`src/rtl/hilo_muldiv_ctrl.sv`:
```
// hilo_muldiv_ctrl: iterative 32-cycle mul/div sequencer that owns the HI/LO pair
// and arbitrates its write port against MTHI/MTLO from MEM/WB.
module hilo_muldiv_ctrl (
    input  logic        Clk,
    input  logic        Rst_n,
    input  logic        Start,
    input  logic [1:0]  Op,
    input  logic [31:0] OpA,
    input  logic [31:0] OpB,
    input  logic        IssueHiLo,
    input  logic        Flush,
    input  logic        HiWriteIn,
    input  logic        LoWriteIn,
    input  logic [31:0] HiWData,
    input  logic [31:0] LoWData,
    output logic [31:0] HiOut,
    output logic [31:0] LoOut,
    output logic        Busy,
    output logic        Stall,
    output logic        Done
);
    typedef enum logic [1:0] {IDLE, RUN, FIX} StateT;
    StateT state, nextState;
    logic [31:0] absA, absB, rawA, quo, rem, resHi, resLo, divSub;
    logic [63:0] acc, prod;
    logic [32:0] mulSum, divShift;
    logic [4:0]  count;
    logic        isDiv, negRes, negRem, divZero, commit, isSigned, divGe, accept;

    always_ff @(posedge Clk or negedge Rst_n)
        if (!Rst_n) state <= IDLE;
        else state <= nextState;

    always_comb
        nextState = Flush ? IDLE :
                    state == IDLE ? (Start ? RUN : IDLE) :
                    state == RUN ? (count == 5'd31 ? FIX : RUN) : IDLE;

    always_comb begin
        Busy = state != IDLE;
        Stall = Busy && IssueHiLo;
        commit = state == FIX && !Flush;
        accept = state == IDLE && Start && !Flush;
    end

    // Multiply keeps the partial product in acc; divide keeps {remainder, quotient}.
    always_comb begin
        isSigned = ~Op[0];
        mulSum = {1'b0, acc[63:32]} + {1'b0, absB[0] ? absA : 32'd0};
        divShift = {acc[63:32], absA[31]};
        divGe = divShift >= {1'b0, absB};
        divSub = divShift[31:0] - absB;
        prod = negRes ? -acc : acc;
        quo = negRes ? -acc[31:0] : acc[31:0];
        rem = negRem ? -acc[63:32] : acc[63:32];
        resHi = !isDiv ? prod[63:32] : divZero ? rawA : rem;
        resLo = !isDiv ? prod[31:0] : divZero ? 32'hFFFF_FFFF : quo;
    end

    always_ff @(posedge Clk or negedge Rst_n)
        if (!Rst_n) begin
            absA <= '0;
            absB <= '0;
            rawA <= '0;
            acc <= '0;
            count <= '0;
            isDiv <= 1'b0;
            negRes <= 1'b0;
            negRem <= 1'b0;
            divZero <= 1'b0;
            HiOut <= '0;
            LoOut <= '0;
            Done <= 1'b0;
        end else begin
            if (accept) begin
                absA <= (isSigned && OpA[31]) ? -OpA : OpA;
                absB <= (isSigned && OpB[31]) ? -OpB : OpB;
                rawA <= OpA;
                isDiv <= Op[1];
                negRes <= isSigned && (OpA[31] ^ OpB[31]);
                negRem <= isSigned && OpA[31];
                divZero <= OpB == 32'd0;
                acc <= '0;
                count <= '0;
            end else if (state == RUN) begin
                count <= count + 5'd1;
                if (isDiv) begin
                    acc <= {divGe ? divSub : divShift[31:0], acc[30:0], divGe};
                    absA <= {absA[30:0], 1'b0};
                end else begin
                    acc <= {mulSum, acc[31:1]};
                    absB <= {1'b0, absB[31:1]};
                end
            end
            HiOut <= commit ? resHi : HiWriteIn ? HiWData : HiOut;
            LoOut <= commit ? resLo : LoWriteIn ? LoWData : LoOut;
            Done <= commit;
        end
endmodule

```
`config.mk`:
```
export PLATFORM = ihp-sg13g2
export DESIGN_NAME = hilo_muldiv_ctrl
export DESIGN_NICKNAME = d
export VERILOG_FILES = /design/src/rtl/hilo_muldiv_ctrl.sv
export SDC_FILE = /design/constraint.sdc
export NUM_CORES = 1
export LEC_CHECK = 0
export CAP_MARGIN = 20
export CORE_ASPECT_RATIO = 0.8
export CORE_MARGIN = 20
export CORE_UTILIZATION = 24
export DETAILED_ROUTE_END_ITERATION = 10
export DONT_BUFFER_PORTS = 1
export GPL_TIMING_DRIVEN = 1
export PLACE_DENSITY = 0.43
export SLEW_MARGIN = 30
export SYNTH_ARGS = -nofsm -noshare
export SYNTH_HDL_FRONTEND = slang
export SYNTH_SLANG_ARGS = --single-unit
```
`constraint.sdc`:
```
create_clock -name Clk -period 3.7 [get_ports Clk]
set_input_delay 0 -clock Clk [delete_from_list [all_inputs] [get_ports Clk]]
set_output_delay 0 -clock Clk [all_outputs]
set_load 0.01 [all_outputs]
```
`ihp-sg13g2_excerpts/config.mk`:
```
# From ihp-sg13g2/config.mk (excerpt)
# A value set with ?= is a default, which the design's own settings replace.
export DONT_USE_CELLS += \
sg13g2_lgcp_1 \
sg13g2_sighold \
sg13g2_slgcp_1 \
sg13g2_dfrbp_2
export CORE_MARGIN ?= 17.5
export PLACE_DENSITY ?= 0.65
export MIN_ROUTING_LAYER    ?= Metal2
export MAX_ROUTING_LAYER    ?= Metal5
```
`ihp-sg13g2_excerpts/tech.lef`:
```
# From ihp-sg13g2/lef/sg13g2_tech.lef (excerpt)
LAYER Metal1
  TYPE ROUTING ;
  DIRECTION HORIZONTAL ;
  PITCH 0.42 ;
  WIDTH 0.16 ;
END Metal1
LAYER Metal2
  TYPE ROUTING ;
  DIRECTION VERTICAL ;
  PITCH 0.48 ;
  WIDTH 0.20 ;
END Metal2
LAYER Metal3
  TYPE ROUTING ;
  DIRECTION HORIZONTAL ;
  PITCH 0.42 ;
  WIDTH 0.20 ;
END Metal3
LAYER Metal4
  TYPE ROUTING ;
  DIRECTION VERTICAL ;
  PITCH 0.48 ;
  WIDTH 0.20 ;
END Metal4
LAYER Metal5
  TYPE ROUTING ;
  DIRECTION HORIZONTAL ;
  PITCH 0.42 ;
  WIDTH 0.20 ;
END Metal5
# From ihp-sg13g2/lef/sg13g2_stdcell.lef (excerpt)
SITE CoreSite
  CLASS CORE ;
  SIZE 0.48 BY 3.78 ;
END CoreSite
```
`ihp-sg13g2_excerpts/setRC.tcl`:
```
# From ihp-sg13g2/setRC.tcl (excerpt)
# kohm/um and pF/um, for estimates until the routed wires are extracted.
set_layer_rc -layer Metal2 -resistance 2.53519E-03 -capacitance 1.69121E-04
set_layer_rc -layer Metal3 -resistance 1.54329E-03 -capacitance 1.82832E-04
set_layer_rc -layer Metal4 -resistance 6.31424E-04 -capacitance 1.66454E-04
set_layer_rc -layer Metal5 -resistance 6.84051E-04 -capacitance 8.57431E-05
set_wire_rc -signal -resistance 2.07259E-03 -capacitance 1.73072E-04
set_wire_rc -clock -resistance 2.48603E-03 -capacitance 1.44812E-04
```
`ihp-sg13g2_excerpts/cells.lib`:
```
/* Excerpt of the cell library that the flow read, with its values unchanged. It holds, for a
   selection of cell families, the type with the most instances after synthesis of run 1. It also
   covers part of the worst setup path after layout of run 1. Delay tables are given for some arcs
   of that path. Other cells, attributes and tables are omitted. */
/* ihp-sg13g2/lib/sg13g2_stdcell_typ_1p20V_25C.lib */
library (sg13g2_stdcell_typ_1p20V_25C) {
  delay_model : table_lookup;
  capacitive_load_unit (1,pf);
  leakage_power_unit : "1pW";
  time_unit : "1ns";
  voltage_unit : "1V";
  input_threshold_pct_fall : 50;
  input_threshold_pct_rise : 50;
  nom_temperature : 25;
  nom_voltage : 1.2;
  output_threshold_pct_fall : 50;
  output_threshold_pct_rise : 50;
  slew_lower_threshold_pct_fall : 20;
  slew_lower_threshold_pct_rise : 20;
  slew_upper_threshold_pct_fall : 80;
  slew_upper_threshold_pct_rise : 80;
  operating_conditions (sg13g2_stdcell_typ_1p20V_25C) {
    process : 1;
    temperature : 25;
    voltage : 1.2;
  }
  lu_table_template (TIMING_DELAY_7x7ds1) {
    variable_1 : input_net_transition;
    variable_2 : total_output_net_capacitance;
  }
  cell (sg13g2_a21oi_1) {
    area : 9.072;
    pin (Y) {
      direction : "output";
      function : "!((A1*A2)+B1)";
      max_capacitance : 0.3;
      timing () {
        related_pin : "A2";
        timing_sense : negative_unate;
        timing_type : combinational;
        cell_fall (TIMING_DELAY_7x7ds1) {
          index_1 ("0.0186, 0.0966, 0.174, 0.3294, 0.6408, 1.263, 2.5074");
          index_2 ("0.001, 0.0234, 0.039, 0.0648, 0.108, 0.18, 0.3");
          values ( \
            "0.0437264, 0.138243, 0.202253, 0.307777, 0.484323, 0.777835, 1.26719", \
            "0.0725252, 0.175583, 0.240124, 0.345771, 0.522307, 0.816419, 1.30523", \
            "0.0914559, 0.207923, 0.275062, 0.381905, 0.558629, 0.85247, 1.34211", \
            "0.117786, 0.261257, 0.336195, 0.449849, 0.629933, 0.924408, 1.41415", \
            "0.153592, 0.344823, 0.436272, 0.566693, 0.762833, 1.06775, 1.55973", \
            "0.200996, 0.46861, 0.587389, 0.752247, 0.983912, 1.32493, 1.84301", \
            "0.265774, 0.637842, 0.805929, 1.027, 1.32473, 1.73945, 2.33171" \
          );
        }
      }
    }
    pin (A1) {
      direction : "input";
      capacitance : 0.00301392;
    }
    pin (A2) {
      direction : "input";
      capacitance : 0.00304949;
    }
    pin (B1) {
      direction : "input";
      capacitance : 0.00287829;
    }
  }
  cell (sg13g2_buf_1) {
    area : 7.2576;
    cell_leakage_power : 110.317;
    pin (X) {
      direction : "output";
      function : "A";
      max_capacitance : 0.3;
    }
    pin (A) {
      direction : "input";
      capacitance : 0.00226339;
    }
  }
  cell (sg13g2_dfrbpq_1) {
    area : 48.9888;
    cell_leakage_power : 510.516;
    pin (Q) {
      direction : "output";
      function : "IQ";
      max_capacitance : 0.3;
      timing () {
        related_pin : "CLK";
        timing_sense : non_unate;
        timing_type : rising_edge;
        cell_rise (TIMING_DELAY_7x7ds1) {
          index_1 ("0.0186, 0.0966, 0.174, 0.3294, 0.6408, 1.263, 2.5074");
          index_2 ("0.001, 0.0234, 0.039, 0.0648, 0.108, 0.18, 0.3");
          values ( \
            "0.156312, 0.221556, 0.264872, 0.336742, 0.456284, 0.655461, 0.98727", \
            "0.193883, 0.259702, 0.303134, 0.374646, 0.494267, 0.693571, 1.02603", \
            "0.219552, 0.28525, 0.328671, 0.400172, 0.519756, 0.718981, 1.05283", \
            "0.258003, 0.323679, 0.367198, 0.438686, 0.558207, 0.75734, 1.0894", \
            "0.313349, 0.378983, 0.422406, 0.494019, 0.613563, 0.812697, 1.14462", \
            "0.389671, 0.455303, 0.498808, 0.570266, 0.689911, 0.889149, 1.22102", \
            "0.492522, 0.55849, 0.601935, 0.673454, 0.793027, 0.992345, 1.32417" \
          );
        }
      }
    }
    pin (CLK) {
      direction : "input";
      capacitance : 0.00276968;
    }
    pin (D) {
      direction : "input";
      capacitance : 0.00141962;
    }
    pin (RESET_B) {
      direction : "input";
      capacitance : 0.00508666;
    }
    ff (IQ,IQN) {
      clear : "RESET_B'";
      clocked_on : "CLK";
      next_state : "D";
    }
  }
  cell (sg13g2_nand2_1) {
    area : 7.2576;
    cell_leakage_power : 81.2456;
    pin (Y) {
      direction : "output";
      function : "!(A*B)";
      max_capacitance : 0.3;
      timing () {
        related_pin : "B";
        timing_sense : negative_unate;
        timing_type : combinational;
        cell_fall (TIMING_DELAY_7x7ds1) {
          index_1 ("0.0186, 0.0966, 0.174, 0.3294, 0.6408, 1.263, 2.5074");
          index_2 ("0.001, 0.0234, 0.039, 0.0648, 0.108, 0.18, 0.3");
          values ( \
            "0.0350609, 0.128175, 0.191859, 0.297118, 0.473446, 0.766725, 1.25585", \
            "0.0596944, 0.16506, 0.229528, 0.335047, 0.5114, 0.805367, 1.2942", \
            "0.0739712, 0.196359, 0.264002, 0.370969, 0.547623, 0.84148, 1.33094", \
            "0.0923331, 0.247586, 0.323694, 0.43819, 0.618674, 0.913244, 1.40263", \
            "0.116725, 0.327295, 0.421046, 0.55329, 0.750662, 1.05624, 1.54838", \
            "0.151386, 0.445147, 0.56843, 0.735453, 0.970356, 1.31214, 1.83084", \
            "0.202186, 0.606791, 0.781096, 1.00635, 1.30755, 1.72415, 2.31785" \
          );
        }
      }
    }
    pin (A) {
      direction : "input";
      capacitance : 0.00288593;
    }
    pin (B) {
      direction : "input";
      capacitance : 0.00297812;
    }
  }
  cell (sg13g2_nor2_1) {
    area : 7.2576;
    cell_leakage_power : 82.9235;
    pin (Y) {
      direction : "output";
      function : "!(A+B)";
      max_capacitance : 0.3;
    }
    pin (A) {
      direction : "input";
      capacitance : 0.00304068;
    }
    pin (B) {
      direction : "input";
      capacitance : 0.00291906;
    }
  }
  cell (sg13g2_o21ai_1) {
    area : 9.072;
    cell_leakage_power : 126.64;
    pin (Y) {
      direction : "output";
      function : "!((A1+A2)*B1)";
      max_capacitance : 0.3;
    }
    pin (A1) {
      direction : "input";
      capacitance : 0.00337155;
    }
    pin (A2) {
      direction : "input";
      capacitance : 0.0033406;
    }
    pin (B1) {
      direction : "input";
      capacitance : 0.00320963;
    }
  }
}
```
# Word-level counts from Yosys, hierarchy flattened

Index checks and enable logic that the tools add are counted.

Register bits after elaboration: 236
Input bits: 137
Output and inout bits: 67
Word-level logic and storage cells: 76

Add/subtract/negate cells: 8
$lt $le $gt $ge: 1
Eq/ne operators: 4
Muxes and demuxes: 31
Bitwise gates (word level): 2
Reductions and logical operators: 17

Operator list:

| operator                                               | count |
|---|---|
| 2-to-1 mux 32 bit                                      | 20 |
| 2-to-1 mux 64 bit                                      | 4 |
| negator 32 bit                                         | 4 |
| negator 64 bit                                         | 1 |
| adder 32 x 32 -> 33 bit                                | 1 |
| >= comparator 33 x 32 -> 1 bit                         | 1 |
| logical NOT 32 bit                                     | 1 |
| subtractor 32 bit                                      | 1 |
| 2-to-1 mux 5 bit                                       | 2 |
| nonzero test 2 bit                                     | 5 |
| 2-to-1 mux 2 bit                                       | 4 |
| logical AND 1 bit                                      | 7 |
| adder 5 x 1 -> 5 bit (second input constant)           | 1 |
| == test 5 bit (second input constant)                  | 1 |
| AND reduction 2 bit                                    | 2 |
| == test 2 x 1 -> 1 bit (second input constant)         | 1 |
| == test 2 bit (second input constant)                  | 1 |
| logical NOT 2 bit                                      | 1 |
| inequality test 2 x 1 -> 1 bit (second input constant) | 1 |
| logical NOT 1 bit                                      | 1 |
| 2-to-1 mux 1 bit                                       | 1 |
| inverter 1 bit                                         | 1 |
| bitwise XOR 1 bit                                      | 1 |

# Logic depth before layout (Yosys ltp)

Gate-level depths: netlist of run 1.

Depth in word-level cells: 5
Mapped depth: 23
Mapped depth without buffers: 17

# Worst setup path before layout of run 1

OpenSTA, ideal clock, no wires.

Kind: flip-flop to flip-flop
From: register absA[31]
To: register acc[54]
Library setup time: 0.119 ns
Arrival: 2.663 ns
Required time: 3.581 ns
Path slack: 0.919 ns
Cell stages (with the launch flop): 22
Buffers on the path: 4
Clock period less this slack: 2.781 ns
Cells stage by stage: dfrbpq_1 > buf_16 > nor2b_2 > o21ai_1 > a21oi_1 > a21o_2 > a221oi_1 > o21ai_1 > buf_4 > nor4_2 > nor4_2 > a221oi_1 > nor3_2 > o21ai_1 > a21oi_2 > o21ai_1 > a21oi_2 > buf_8 > buf_16 > a21oi_2 > mux2_1 > nand2_2

Cells in the longest elaborated chain, start to end: 5
Elaborated cells on any way between the ends: 6
Those cells by class: add/sub (1); order compare (1); mux (4)

RTL lines:

| item                                                                | RTL line | RTL |
|---|---|---|
| start, declared                                                     | 24       | `logic [31:0] absA, absB, rawA, quo, rem, resHi, resLo, divSub;` |
| start signal, assigned                                              | 76       | `absA <= (isSigned && OpA[31]) ? -OpA : OpA;` |
| start signal, assigned                                              | 89       | `absA <= {absA[30:0], 1'b0};` |
| subtractor 32 bit or >= comparator 33 x 32 -> 1 bit (tied branches) | 52, 51   |  |
| 2-to-1 mux 32 bit (*)                                               | 88       | `acc <= {divGe ? divSub : divShift[31:0], acc[30:0], divGe};` |
| 2-to-1 mux 64 bit (*)                                               | 87       | `if (isDiv) begin` |
| 2-to-1 mux 64 bit (*)                                               | 85       | `end else if (state == RUN) begin` |
| 2-to-1 mux 64 bit (*)                                               | 75       | `if (accept) begin` |
| end signal, assigned                                                | 88       |  |
| end signal, assigned                                                | 91       | `acc <= {mulSum, acc[31:1]};` |
| end, declared                                                       | 25       | `logic [63:0] acc, prod;` |

Every way passes the cells marked *; elsewhere a longest branch is shown, timed or not. The select of a mux whose other input is x is not followed.
A chain may end at the register's enable or synchronous reset.

# Final worst setup path of run 1

From: register absB[0]
To: register acc[61]

Cells in the longest elaborated chain, start to end: 5
Elaborated cells on any way between the ends: 8
Those cells by class: add/sub (2); order compare (1); mux (5)

RTL lines:

| item                                                         | RTL line | RTL |
|---|---|---|
| start, declared                                              | 24       |  |
| start signal, assigned                                       | 77       | `absB <= (isSigned && OpB[31]) ? -OpB : OpB;` |
| start signal, assigned                                       | 92       | `absB <= {1'b0, absB[31:1]};` |
| 2-to-1 mux 32 bit (tied with other cells)                    | 49       | `mulSum = {1'b0, acc[63:32]} + {1'b0, absB[0] ? absA : 32'd0};` |
| adder 32 x 32 -> 33 bit or 2-to-1 mux 32 bit (tied branches) | 49, 88   |  |
| 2-to-1 mux 64 bit (*)                                        | 87       |  |
| 2-to-1 mux 64 bit (*)                                        | 85       |  |
| 2-to-1 mux 64 bit (*)                                        | 75       |  |

Marks and branches as above.

# The excerpt's cells in the synthesized netlist of run 1

Cells by type:

| cell                          | count | area of all instances (sq um) |
|---|---|---|
| o21ai_1                       | 317   | 2875.8 |
| nand2_1                       | 316   | 2293.4 |
| buf_1                         | 295   | 2141.0 |
| nor2_1                        | 238   | 1727.3 |
| dfrbpq_1                      | 236   | 11561.4 |
| a21oi_1                       | 175   | 1587.6 |
| types not in the excerpt (33) | 1096  | 13113.3 |
| all cells                     | 2673  | 35299.8 |

# Slew, load and delay along the final worst setup path of run 1

Extracted parasitics: loads include the wires, and delays are computed at the effective capacitance, not at the whole load.

Kind: flip-flop to flip-flop
Clock arrival at the launching flip-flop: 0.2787 ns

Arc by arc:

| cell     | pins     | transitions  | wire delay to the input (ns) | input slew (ns) | output load (pF) | cell delay (ns) | output arrival (ns) |
|---|---|---|---|---|---|---|---|
| dfrbpq_1 | CLK to Q | rise to rise | 0.0000                       | 0.0280          | 0.0263           | 0.2338          | 0.5125 |
| buf_1    | A to X   | rise to rise | 0.0004                       | 0.1124          | 0.0264           | 0.1619          | 0.6749 |
| buf_1    | A to X   | rise to rise | 0.0004                       | 0.1140          | 0.0331           | 0.1809          | 0.8561 |
| nand2_1  | A to Y   | rise to fall | 0.0005                       | 0.1407          | 0.0127           | 0.1260          | 0.9826 |
| xnor2_1  | B to Y   | fall to rise | 0.0000                       | 0.1012          | 0.0171           | 0.1786          | 1.1612 |
| nor2_1   | A to Y   | rise to fall | 0.0001                       | 0.1788          | 0.0164           | 0.1310          | 1.2923 |
| a21o_1   | A1 to X  | fall to fall | 0.0002                       | 0.0928          | 0.0228           | 0.1829          | 1.4754 |
| o21ai_1  | B1 to Y  | fall to rise | 0.0001                       | 0.0852          | 0.0047           | 0.0620          | 1.5374 |
| nand2_1  | B to Y   | rise to fall | 0.0000                       | 0.0857          | 0.0044           | 0.0721          | 1.6096 |
| nor4_1   | B to Y   | fall to rise | 0.0000                       | 0.0471          | 0.0185           | 0.3291          | 1.9387 |
| o21ai_1  | B1 to Y  | rise to fall | 0.0004                       | 0.3553          | 0.0097           | 0.1476          | 2.0867 |
| a221oi_1 | A2 to Y  | fall to rise | 0.0001                       | 0.1193          | 0.0157           | 0.2874          | 2.3742 |
| a21o_1   | B1 to X  | rise to rise | 0.0004                       | 0.2546          | 0.0082           | 0.1468          | 2.5214 |
| and3_1   | B to X   | rise to rise | 0.0000                       | 0.0518          | 0.0265           | 0.1966          | 2.7181 |
| a21oi_1  | A2 to Y  | rise to fall | 0.0005                       | 0.1187          | 0.0116           | 0.1283          | 2.8468 |
| a22oi_1  | B2 to Y  | fall to rise | 0.0001                       | 0.0959          | 0.0056           | 0.1049          | 2.9518 |
| nand2_1  | B to Y   | rise to fall | 0.0001                       | 0.0886          | 0.0040           | 0.0710          | 3.0229 |
| a221oi_1 | A2 to Y  | fall to rise | 0.0000                       | 0.0412          | 0.0085           | 0.1944          | 3.2173 |
| nand3b_1 | A_N to Y | rise to rise | 0.0001                       | 0.1713          | 0.0046           | 0.1193          | 3.3367 |
| nand4_1  | B to Y   | rise to fall | 0.0000                       | 0.0647          | 0.0031           | 0.1038          | 3.4406 |

Arrival: 3.4406 ns
Required time: 3.8373 ns
Path slack: 0.3967 ns

==> results of run 1 <==
[synth_stat cells, drive strengths merged, types with 58 or more instances]
cell type,instances
o21ai,317
nor2,255
nand2,319
nand2b,83
a22oi,80
inv,78
buf,358
xor2,75
a21oi,180
nor2b,58
xnor2,172
nor3,85
mux2,62
dfrbpq,236
[flip-flops by register name, summed over array words and instances (netlist names)]
name	count
acc	64
HiOut	32
rawA	32
Done	1
count	5
divZero	1
negRes	1
isDiv	1
absA	32
LoOut	32
state	2
negRem	1
absB	32
[worst max path at each step]
stage | end | cells after the start | start | slack [ps]
finish | acc[61] | 19 | absB[0] | 400
detailed placement | HiOut[9] | 16 | acc[1] | 250
global placement | HiOut[1] | 16 | acc[1] | 340
CTS | HiOut[9] | 16 | acc[1] | 240
global route | acc[61] | 19 | absB[0] | 9
floorplan | acc[54] | 21 | absA[31] | 920
[per-layer routing]
layer   wire length [um]  GRT usage [%]  vias up
Metal1                 -              -     9366
Metal2             49600           16.0     8680
Metal3             44800           11.5      434
Metal4              2750          0.145        2
Metal5                14              0        -
[layout make-up]
| cell class | count | area, sq um | share of cell area [%] |
|---|---|---|---|
| multi-input cells | 2001 | 20300 | 51.9 |
| diodes | 11 | 59.9 | 0.153 |
| inverters | 78 | 426 | 1.09 |
| flip-flops and latches | 236 | 11600 | 29.5 |
| clock buffers | 41 | 1860 | 4.75 |
| repair buffers | 435 | 4920 | 12.6 |
| clock inverters | 1 | 10.9 | 0.0278 |
[timing repair]
item	4_1_cts	5_1_grt
setup buffers	0	5
endpoints found under the setup margin	0	36
resized for setup	0	0
hold endpoints to repair	164	0
hold buffers	190	0
[worst max-delay path: stages (launching register included)]
cell      delay (ps)
dfrbpq_1         230
buf_1            160
buf_1            180
nand2_1          130
xnor2_1          180
nor2_1           130
a21o_1           180
o21ai_1           60
nand2_1           70
nor4_1           330
o21ai_1          150
a221oi_1         290
a21o_1           150
and3_1           200
a21oi_1          130
a22oi_1          100
nand2_1           70
a221oi_1         190
nand3b_1         120
nand4_1          100
[metrics by stage]
stage	setup slack (ps)	total power (uW)	cell area, sq um	util (%)	hold WS (ps)
finish	397	12700	39100	26.8	-126
global route	8.79	13600	39100	26.8	12.6
CTS	245	12800	39000	26.7	1.53
detailed placement	252	10000	34000	23.3	80.8
global placement	341	9990	34000	23.3	70.6
floorplan	919	9070	35300	-	70.7
[cell families after synthesis]
group,count (synthesis)
AND/OR/NAND/NOR,1005
AO/OA/AOI/OAI,687
buffers and inverters,436
XOR/XNOR,247
flip-flops,236
multiplexers,62
[power groups by stage]
| stage | combinational (uW) | sequential (uW) | clock [uW] |
|---|---|---|---|
| after floorplan | 4540 | 4530 | 0 |
| after global placement | 4850 | 5130 | 0 |
| after detailed placement | 4900 | 5140 | 0 |
| after CTS | 5100 | 5120 | 2560 |
| after global routing | 5710 | 5220 | 2660 |
| final | 5100 | 5100 | 2520 |
==> metrics.md, run 1 <==
| Metric | Value |
|---|---|
| Outcome | `finished with violations` |
| Violated checks | `negative hold slack` |
| Clock network fraction of total power | `19.8%` |
| Critical R2R Launch | `absB[0]` |
| Transition time of the tightest slew-check pin | `660 ps` |
| Portion of total power attributed to combinational logic | `40.1%` |
| Post-route non-filler standard cell count | `2,803` |
| Vert. Die Dim | `383 um` |
| Sequential element share of the synthesized area | `32.8%` |
| Total nets after synthesis | `2,810` |
| Relative slew margins | `73.7%` |
| Final-layout fill cell count | `10.1k` |
| Worst Setup Start Kind | `flop` |
| Arr. time, crit path | `about 3400 ps` |
| Synth cell types | `39` |
| Reg2Reg Depth | `19` |
| Vias in the first global route | `18.6k` |
| Cell row count | `90` |
| Internal power summed over all cells | `just over 8000 uW` |
| Worst hold margin | `-126 ps` |
| CTS H-tree lvls | `3` |
| Main combinational cell family by area after synthesis | `simple AND/OR/NAND/NOR gates` |
| Via count of the routed design | `between 15k and 20k` |
| Pins over their fanout limit | `0` |
| Internal reg-to-reg setup slack | `approximately 400 ps` |
| TritonCTS clock tree | `built` |
| Post-route clock period utilization | `89.3%` |
| Wire length of the first global-routing pass | `143,000 um` |
| Worst R2R End | `acc[61]` |
| Clock sink total | `236` |
| Overall track demand over capacity in global routing | `6.80%` |
| Final slew viol count | `0` |
| Power density of the placed cells | `325 nW/um^2` |
| HP Class | `input pin to asynchronous set/reset pin` |
| Clock-pin slew reported for the worst setup and hold paths after clock tree synthesis | `30 ps` |
| Net switching power of the design | `~4500 uW` |
| Max Fclk | `303 MHz` |
| Root buffer selected by CTS | `buf_16` |
| Max Cap Viol | `0` |
| Cell count after placement | `2,551` |
| Vias per cell | `6.59` |
| Sw Ratio | `35.5%` |
| Crit path required time | `around 3800 ps` |
| Flip-flop cell with the highest count after synthesis | `dfrbpq_1` |
| DRC errors left | `0` |
| Number of endpoints with negative hold slack in the final report | `135` |
| Mapped Area | `35,300 sq um` |
| Number of port buffers | `0` |
| Number of buffers inserted during clock tree synthesis | `39` |
| Iteration-0 DRC Markers | `1,052` |
| Static power due to leakage | `6.85 uW` |
| I/O pins | `204` |
| Parity-gate share of the synthesized area counting xor and xnor cells | `10.2%` |
| Pin count of the biggest net entering global routing | `~240` |
| Share of post-route cells with drive strength above 1 | `3.94%` |
| Synth top area share | `32.8%` |
| Simple-Gate Fraction of Synth Area | `24.6%` |
| Dominant cells by area after synthesis | `dfrbpq_1 33%, o21ai_1 8.1%, xnor2_1 7.1%, nand2_1 6.5%, buf_1 6.1%` |
| Setup crit end kind | `flop` |
| Die outline width | `around 470 um` |
| Highest ir drop seen on vdd | `0.0121 V` |
| Commonest non-fill, non-tap cell in the layout | `o21ai_1` |
| Buffers from clock root to sink, at most | `3` |
| Final GP Congestion | `0.521` |
| Floorplan die area | `180,000 sq um` |
| Gate count after technology mapping | `between 2k and 3k` |
| Clock period minus worst slack | `3300 ps` |
| Yosys warning count | `1` |
| Final setup viols | `0` |
| Core Area | `146,000 sq um` |
| Synthesized area divided by synthesized cell count | `13.2 sq um` |
| Setup Skew | `11.3 ps` |
| Iteration count of the initial detailed-routing pass | `5` |
| Compound-cell area share of the yosys netlist | `19.6%` |
| Library cell occupying the most area in the post-synthesis netlist | `dfrbpq_1` |
| Grt total ovfl | `0` |
| Flop pwr share | `40.1%` |
| Share of cell area taken by muxes after synthesis | `3.19%` |
| Category of the most critical setup path | `flop to flop` |
| Overall routed net length | `around 97,000 um` |
| Antenna violations before repair | `4` |
| Number of tap instances | `0` |
| Synthesis-to-layout area growth | `10.9%` |
| FF+latch count, synth | `between 200 and 250` |
| Average wire length per cell after detail routing | `34.7 um` |
| Sum Neg Setup Slack | `0 ps` |
| Most used cells in the layout excluding fill and tap cells | `317 x o21ai_1, 316 x nand2_1, 238 x nor2_1` |
| Detailed Place HPWL | `around 74,000 um` |
| Clock Latency Late Sink | `280 ps` |
| Critical-path maximum fanout | `8` |
| RSZ-0062 raised after global routing | `no` |
| Number of nets at the end of the flow | `a little under 3k` |
| Initial cell density of the core | `24.2%` |
| DRT antenna net count | `0` |
No activity file was read; power rests on OpenSTA's default activity.
==> run 2, diff against run 1 <==
--- a/config.mk
+++ b/config.mk
@@ -12,7 +12,6 @@
 export DETAILED_ROUTE_END_ITERATION = 10
 export DONT_BUFFER_PORTS = 1
 export GPL_TIMING_DRIVEN = 1
-export PLACE_DENSITY = 0.43
 export SLEW_MARGIN = 30
 export SYNTH_ARGS = -nofsm -noshare
 export SYNTH_HDL_FRONTEND = slang
==> run 2 against run 1 <==
Effect of this change: cell count shrank 0.39%; setup slack lost 76 ps; the run ends with negative hold slack, max-fanout violations unresolved; combinational power shrank 0.8%; wire length shrank 5.7%; critical path type unchanged.
==> metrics.md, run 2 (synthesis gave the netlist of run 1 again) <==
| Metric | Value |
|---|---|
| Violated checks | `negative hold slack, max-fanout violations` |
| Routed length on Metal4 | `2800 um (+1.8%)` |
| Kind of cell adding the most delay to the critical path | `simple AND/OR/NAND/NOR gates` |
| Number of endpoints with negative hold slack in the final report | `1 (-99%)` |
| Wire length of the first global-routing pass | `136,000 um (-4.7%)` |
| Number of port buffers | `0 (unchanged)` |
| Most flop-heavy register | `acc` |
| Clock-pin slew reported for the worst setup and hold paths after clock tree synthesis | `30 ps (about the same)` |
| Average wire length per cell after detail routing | `32.8 um (-5.3%)` |
| Most used cells in the layout excluding fill and tap cells | `317 x o21ai_1, 316 x nand2_1, 238 x nor2_1` |
| Via count of the routed design | `18.4k (-0.34%)` |
| Arr. time, crit path | `3510 ps (+70 ps)` |
| Synthesis-to-layout area growth | `10.2%` |
| Relative slew margins | `61.7% (-12 points)` |
| Worst Setup Start Kind | `flop` |
| Transition time of the tightest slew-check pin | `960 ps (+300 ps)` |
| I/O pins | `204 (unchanged)` |
| Number of tap instances | `0 (unchanged)` |
| Setup Skew | `8.04 ps (-3.23 ps)` |
| Worst path slowest cell | `nand4_1` |
| Worst setup timing slack at the placement stage | `312 ps (+60.3 ps)` |
| Power density of the placed cells | `324 nW/um^2 (-0.25%)` |
| Cell row count | `90 (unchanged)` |
| Clock Latency Late Sink | `270 ps (about the same)` |
| Detail Route Metal3 WL | `41,000 um (-8.3%)` |
| Cell-by-cell listing of the critical path | `or4_1 > nor4_2 > nand4_1 > nor4_2 > nand4_1 > nor4_2 > nand2b_2 > nor3_2 > nand2_2 > or4_1 > or2_1 > buf_1 > o21ai_1 > xnor2_1 > o21ai_1 > a21oi_1` |
| Critical-path maximum fanout | `8 (unchanged)` |
| Total of cells resized after clock tree synthesis | `0 (unchanged)` |
| TritonCTS clock tree | `built` |
| Sum Neg Setup Slack | `0 ps (unchanged)` |
| Worst hold margin | `-29.1 ps (+97.2 ps)` |
| Final setup viols | `0 (unchanged)` |
| Vias per cell | `6.60 (about the same)` |
| Max Fclk | `296 MHz (-2.2%)` |
| Die outline width | `469 um (unchanged)` |
| Commonest non-fill, non-tap cell in the layout | `o21ai_1` |
| Fin worst setup slack | `321 ps (-75.7 ps)` |
| Cell count after placement | `2,547 (-0.16%)` |
| DRC errors left | `0 (unchanged)` |
| CP max stage delay | `310 ps (-20 ps)` |
| Library cell appearing most often on the critical path | `nor4_2` |
| Share of post-route cells with drive strength above 1 | `3.72% (-0.22 points)` |
| Pins over their fanout limit | `1 (+1)` |
| Static power due to leakage | `6.89 uW (+0.65%)` |
| Initial cell density of the core | `24.2% (unchanged)` |
| Setup crit end kind | `flop` |
| RSZ-0062 raised after global routing | `no` |
| Overall track demand over capacity in global routing | `6.39% (-0.41 points)` |
| Final GP Congestion | `0.524 (+0.71%)` |
| Vert. Die Dim | `383 um (unchanged)` |
| Post-route clock period utilization | `91.3% (+2.0 points)` |
| Root buffer selected by CTS | `buf_16` |
| Antenna violations before repair | `2 (-2)` |
| Pin count of the biggest net entering global routing | `237 (unchanged)` |
| Crit path required time | `3840 ps (about the same)` |
| Number of buffers inserted during clock tree synthesis | `39 (unchanged)` |
| Core Area | `146,000 sq um (unchanged)` |
| CTS H-tree lvls | `3 (unchanged)` |
| Highest ir drop seen on vdd | `0.00783 V (-35%)` |
| Floorplan die area | `180,000 sq um (unchanged)` |
| Top routing layer in use | `Metal5` |
| Overall routed net length | `91,600 um (-5.7%)` |
| Final slew viol count | `0 (unchanged)` |
| Number of nets at the end of the flow | `2,906 (-0.75%)` |
| Outcome | `finished with violations` |
| Post-route non-filler standard cell count | `2,792 (-0.39%)` |
| Detailed Place HPWL | `68,500 um (-6.9%)` |
| Iteration-0 DRC Markers | `1,262 (+20%)` |
| Clock period minus worst slack | `3380 ps (+75.7 ps)` |
| Buf/Inv on CP | `1 (-1)` |
| Clock sink total | `236 (unchanged)` |
| Max Cap Viol | `0 (unchanged)` |
| Vias in the first global route | `18.2k (-2.1%)` |
| Routed length on Metal2 | `47,700 um (-3.8%)` |
| Category of the most critical setup path | `flop to flop` |
| Iteration count of the initial detailed-routing pass | `5 (unchanged)` |
| HP Class | `input pin to flop` |
| Number of flip-flops in the largest register | `64 (unchanged)` |
| DRT antenna net count | `0 (unchanged)` |
| Buffers from clock root to sink, at most | `3 (unchanged)` |
| Grt total ovfl | `0 (unchanged)` |
==> run 2: cell count changes in the layout (fill, tap and decap cells not counted) <==
cell           delta
buf_1             +1
buf_8             +1
antennanp        +11
buf_2             -7
dlygate4sd3_1    -16
buf_4             -1
==> run 2: stage by stage <==
stage / power [uW] / instance area (sq um) / util, % / hold slack, ps
finish: 12600 / 38900 / 26.7 / -29.1
global route: 13400 / 38800 / 26.6 / 30.9
CTS: 12500 / 38700 / 26.5 / 9.79
detailed placement: 9860 / 34000 / 23.3 / 71.8
global placement: 9800 / 34000 / 23.3 / 73.1
floorplan: 9070 / 35300 / - / 70.7
==> run 2: final timing paths <==
path | start | to | slack (ps) | cells past startpoint
setup / recovery | acc[1] | HiOut[5] | 320 | 16
hold / removal | HiWriteIn | HiOut[31] | -30 | 2
setup reg to reg | acc[1] | HiOut[5] | 320 | 16
hold reg to reg | rawA[18] | rawA[18] | 290 | 2
max in group asynchronous | Rst_n | HiOut[11] | 2880 | 1
min in group asynchronous | Rst_n | LoOut[4] | 300 | 1
==> run 2: worst register-to-register path, stage delays in order, from the launching register on <==
cell and delay [ps]:
dfrbpq_1 240, or4_1 280, nor4_2 210, nand4_1 310, nor4_2 270, nand4_1 260
nor4_2 180, nand2b_2 100, nor3_2 130, nand2_2 100, or4_1 180, or2_1 260
buf_1 210, o21ai_1 140, xnor2_1 110, o21ai_1 190, a21oi_1 100
==> run 2: repair_timing <==
action,in CTS,in global routing
endpoints found under the setup margin,0,1
hold buffers,173,1
setup buffers,0,1
endpoints found under the hold margin,166,4
==> run 2: where the power goes <==
group | total, uW | internal (uW) | switching, uW
Combinational | 5060 | 2160 | 2900
Clock | 2480 | 1620 | 860
Sequential | 5080 | 4400 | 673
==> run 2: cell type report <==
class	instances	area (sq um)
Clock inverter	1	10.9
Sequential cell	236	11600
Clock buffer	41	1860
Antenna cell	22	120
Inverter	78	426
Fill cell	9926	107000
Multi-Input combinational cell	2001	20300
Timing Repair Buffer	413	4610
==> run 2: layer usage <==
metal   vias up  GRT usage [%]
Metal5        -              0
Metal4        9          0.157
Metal3      464           10.4
Metal2     8598           15.5
Metal1     9349              -
==> run 3, diff against run 2 <==
==> constraint.sdc (replaced) <==
create_clock -name Clk -period 3.7 [get_ports Clk]
set_input_delay 0.555 -clock Clk [delete_from_list [all_inputs] [get_ports Clk]]
set_output_delay 0.555 -clock Clk [all_outputs]
set_load 0.01 [all_outputs]
==> run 3 against run 2 <==
Effect of this change: register-to-register slack about the same; maximum frequency about the same; wire length down 6.1%; hold slack better by 310 ps; sequential share of layout area up 2.5 points; setup slack about the same; critical path depth up 2; clock power about the same; flip-flop and latch count unchanged; utilization down 2.1 points; the run now ends clean; via count down 4.4%; sequential power about the same; largest cell class unchanged; critical endpoint is now HiOut[10].
==> metrics.md, run 3 (synthesis gave the netlist of run 1 again) <==
| Metric | Value |
|---|---|
| Transition time of the tightest slew-check pin | `561 ps (-399 ps)` |
| Share of post-route cells with drive strength above 1 | `3.94% (+0.22 points)` |
| Placed instance area | `34,000 sq um (about the same)` |
| Cell-by-cell listing of the critical path | `or4_1 > nor4_2 > nand4_1 > nor4_2 > nand4_1 > buf_4 > nor4_2 > nand2b_2 > nor3_2 > nand2_2 > or4_1 > or2_1 > buf_1 > buf_1 > o21ai_1 > xnor2_1 > o21ai_1 > a21oi_1` |
| Cell count after placement | `2,545 (-0.079%)` |
| CTS H-tree lvls | `3 (unchanged)` |
| Number of nets at the end of the flow | `2,724 (-6.3%)` |
| Overall routed net length | `86,000 um (-6.1%)` |
| Hold buffers post-CTS | `0 (-100%)` |
| Detail Route Metal3 WL | `39,500 um (-3.8%)` |
| RSZ-0062 raised after global routing | `no` |
| Pins over their fanout limit | `0 (-1)` |
| TritonCTS clock tree | `built` |
| Most flop-heavy register | `acc` |
| Final GP Congestion | `0.523 (-0.25%)` |
| Clock period minus worst slack | `3380 ps (+0.455 ps)` |
| Total of cells resized after clock tree synthesis | `0 (unchanged)` |
| Vias per cell | `6.79 (+2.9%)` |
| Arr. time, crit path | `3510 ps (about the same)` |
| Hold path startpoint | `rawA[30]` |
| Root buffer selected by CTS | `buf_16` |
| Detailed Place HPWL | `68,400 um (-0.21%)` |
| Cell row count | `90 (unchanged)` |
| Number of buffers inserted during clock tree synthesis | `39 (unchanged)` |
| HP Class | `flop to flop` |
| End point of the worst hold path | `rawA[30]` |
| Wire length of the first global-routing pass | `127,000 um (-6.3%)` |
| Worst Setup Start Kind | `flop` |
| Kind of cell adding the most delay to the critical path | `simple AND/OR/NAND/NOR gates` |
| Clock-pin slew reported for the worst setup and hold paths after clock tree synthesis | `20 ps (about the same)` |
| Buffers from clock root to sink, at most | `3 (unchanged)` |
| Max Cap Viol | `0 (unchanged)` |
| Post-route clock period utilization | `91.3% (about the same)` |
| Reg2Reg Depth | `18 (+2)` |
| Buf/Inv on CP | `3 (+2)` |
| Worst path slowest cell | `or4_1` |
| Core Area | `146,000 sq um (unchanged)` |
| CP max stage delay | `280 ps (-30 ps)` |
| Outcome | `finished clean` |
| Setup crit end kind | `flop` |
| Highest ir drop seen on vdd | `0.00622 V (-21%)` |
| DRT antenna net count | `0 (unchanged)` |
| Iteration-0 DRC Markers | `1,157 (-8.3%)` |
| Vias in the first global route | `17.3k (-4.9%)` |
| Die outline width | `469 um (unchanged)` |
| Static power due to leakage | `7.01 uW (+1.8%)` |
| Initial cell density of the core | `24.2% (unchanged)` |
| DRC errors left | `0 (unchanged)` |
| Antenna violations before repair | `1 (-1)` |
| Via count of the routed design | `17.6k (-4.4%)` |
| Number of endpoints with negative hold slack in the final report | `0 (-1)` |
| Synthesis-to-layout area growth | `1.68%` |
| Design area | `35,900 sq um (-7.7%)` |
| Pin count of the biggest net entering global routing | `237 (unchanged)` |
| Overall track demand over capacity in global routing | `5.98% (-0.40 points)` |
| Internal reg-to-reg setup slack | `320 ps (about the same)` |
| Worst hold margin | `284 ps (+313 ps)` |
| Final slew viol count | `0 (unchanged)` |
| Vert. Die Dim | `383 um (unchanged)` |
| Grt total ovfl | `0 (unchanged)` |
| Commonest non-fill, non-tap cell in the layout | `o21ai_1` |
| Setup Skew | `10.6 ps (+2.59 ps)` |
| Max Fclk | `296 MHz (about the same)` |
| Relative slew margins | `77.6% (+16 points)` |
| Most used cells in the layout excluding fill and tap cells | `317 x o21ai_1, 316 x nand2_1, 238 x nor2_1` |
| Power density of the placed cells | `345 nW/um^2 (+6.4%)` |
| Clock sink total | `236 (unchanged)` |
| Crit path required time | `3830 ps (about the same)` |
| Final-layout fill cell count | `10.1k (+2.0%)` |
| Post-route non-filler standard cell count | `2,593 (-7.1%)` |
| Sum Neg Setup Slack | `0 ps (unchanged)` |
| Clock Latency Late Sink | `270 ps (about the same)` |
| Routed length on Metal2 | `43,600 um (-8.5%)` |
| Average wire length per cell after detail routing | `33.2 um (+1.1%)` |
| Number of port buffers | `0 (unchanged)` |
| Floorplan die area | `180,000 sq um (unchanged)` |
| Number of tap instances | `0 (unchanged)` |
| Power after layout | `12,400 uW (-1.8%)` |
| Library cell appearing most often on the critical path | `nor4_2` |
| Final setup viols | `0 (unchanged)` |
| Critical R2R Launch | `acc[1]` |
| Critical-path maximum fanout | `8 (unchanged)` |
| Iteration count of the initial detailed-routing pass | `5 (unchanged)` |
| Worst R2R End | `HiOut[10]` |
| I/O pins | `204 (unchanged)` |
| Hold-critical path depth | `2 (unchanged)` |
| Category of the most critical setup path | `flop to flop` |
| Routed length on Metal4 | `2670 um (-4.5%)` |
| Number of flip-flops in the largest register | `64 (unchanged)` |
[run 3: changes by cell type in the layout (fill, tap and decap cells not counted), sizes merged]
cell and delta:
antennanp -18, buf -7, dlygate4sd3 -174
[run 3: what timing repair did]
item                       in CTS  in global routing
setup buffers                   0                  1
hold endpoints to repair        0                  0
setup endpoints to repair       0                  5
[run 3: tightest hold or removal path, delay by kind of cell (launching register included)]
family	cells	cell delay, ps
simple gates	1	40
flops	1	170
compound gates	1	40
[run 3: where the power goes]
part | internal [uW] | switching, uW
Sequential | 4400 | 677
Clock | 1630 | 859
Combinational | 2030 | 2790
Total | 8060 | 4320
[run 3: routing by layer]
metal | vias up | share of wire (%) | track usage [%]
Metal4 | 7 | 3.1 | 0
Metal5 | - | 0.20 | 0
Metal2 | 8218 | 51 | 14.1
Metal1 | 8952 | - | -
Metal3 | 430 | 46 | 10.1
[run 3: area by class of cell]
class	instances	area (sq um)	share of cell area (%)
clock buffers	42	1880	5.25
multi-input cells	2001	20300	56.6
diodes	4	21.8	0.0607
inverters	78	426	1.19
flip-flops and latches	236	11600	32.2
repair buffers	231	1690	4.72
clock inverters	1	5.44	0.0152
[run 3: worst max path at each step]
stage                start         to  cells past startpoint
CTS                 acc[1]  HiOut[14]                     17
floorplan           OpA[1]   absA[30]                     21
finish              acc[1]  HiOut[10]                     18
global placement    OpA[1]   absA[31]                     16
detailed placement  OpA[1]   absA[31]                     16
global route        acc[1]  HiOut[14]                     18
[run 3: through the flow]
step / util (%) / setup WS (ps)
6_report: 24.6 / 321
3_5_place_dp: 23.3 / 329
2_1_floorplan: - / 774
3_3_place_gp: 23.3 / 328
5_1_grt: 24.6 / 26.1
4_1_cts: 24.6 / 330
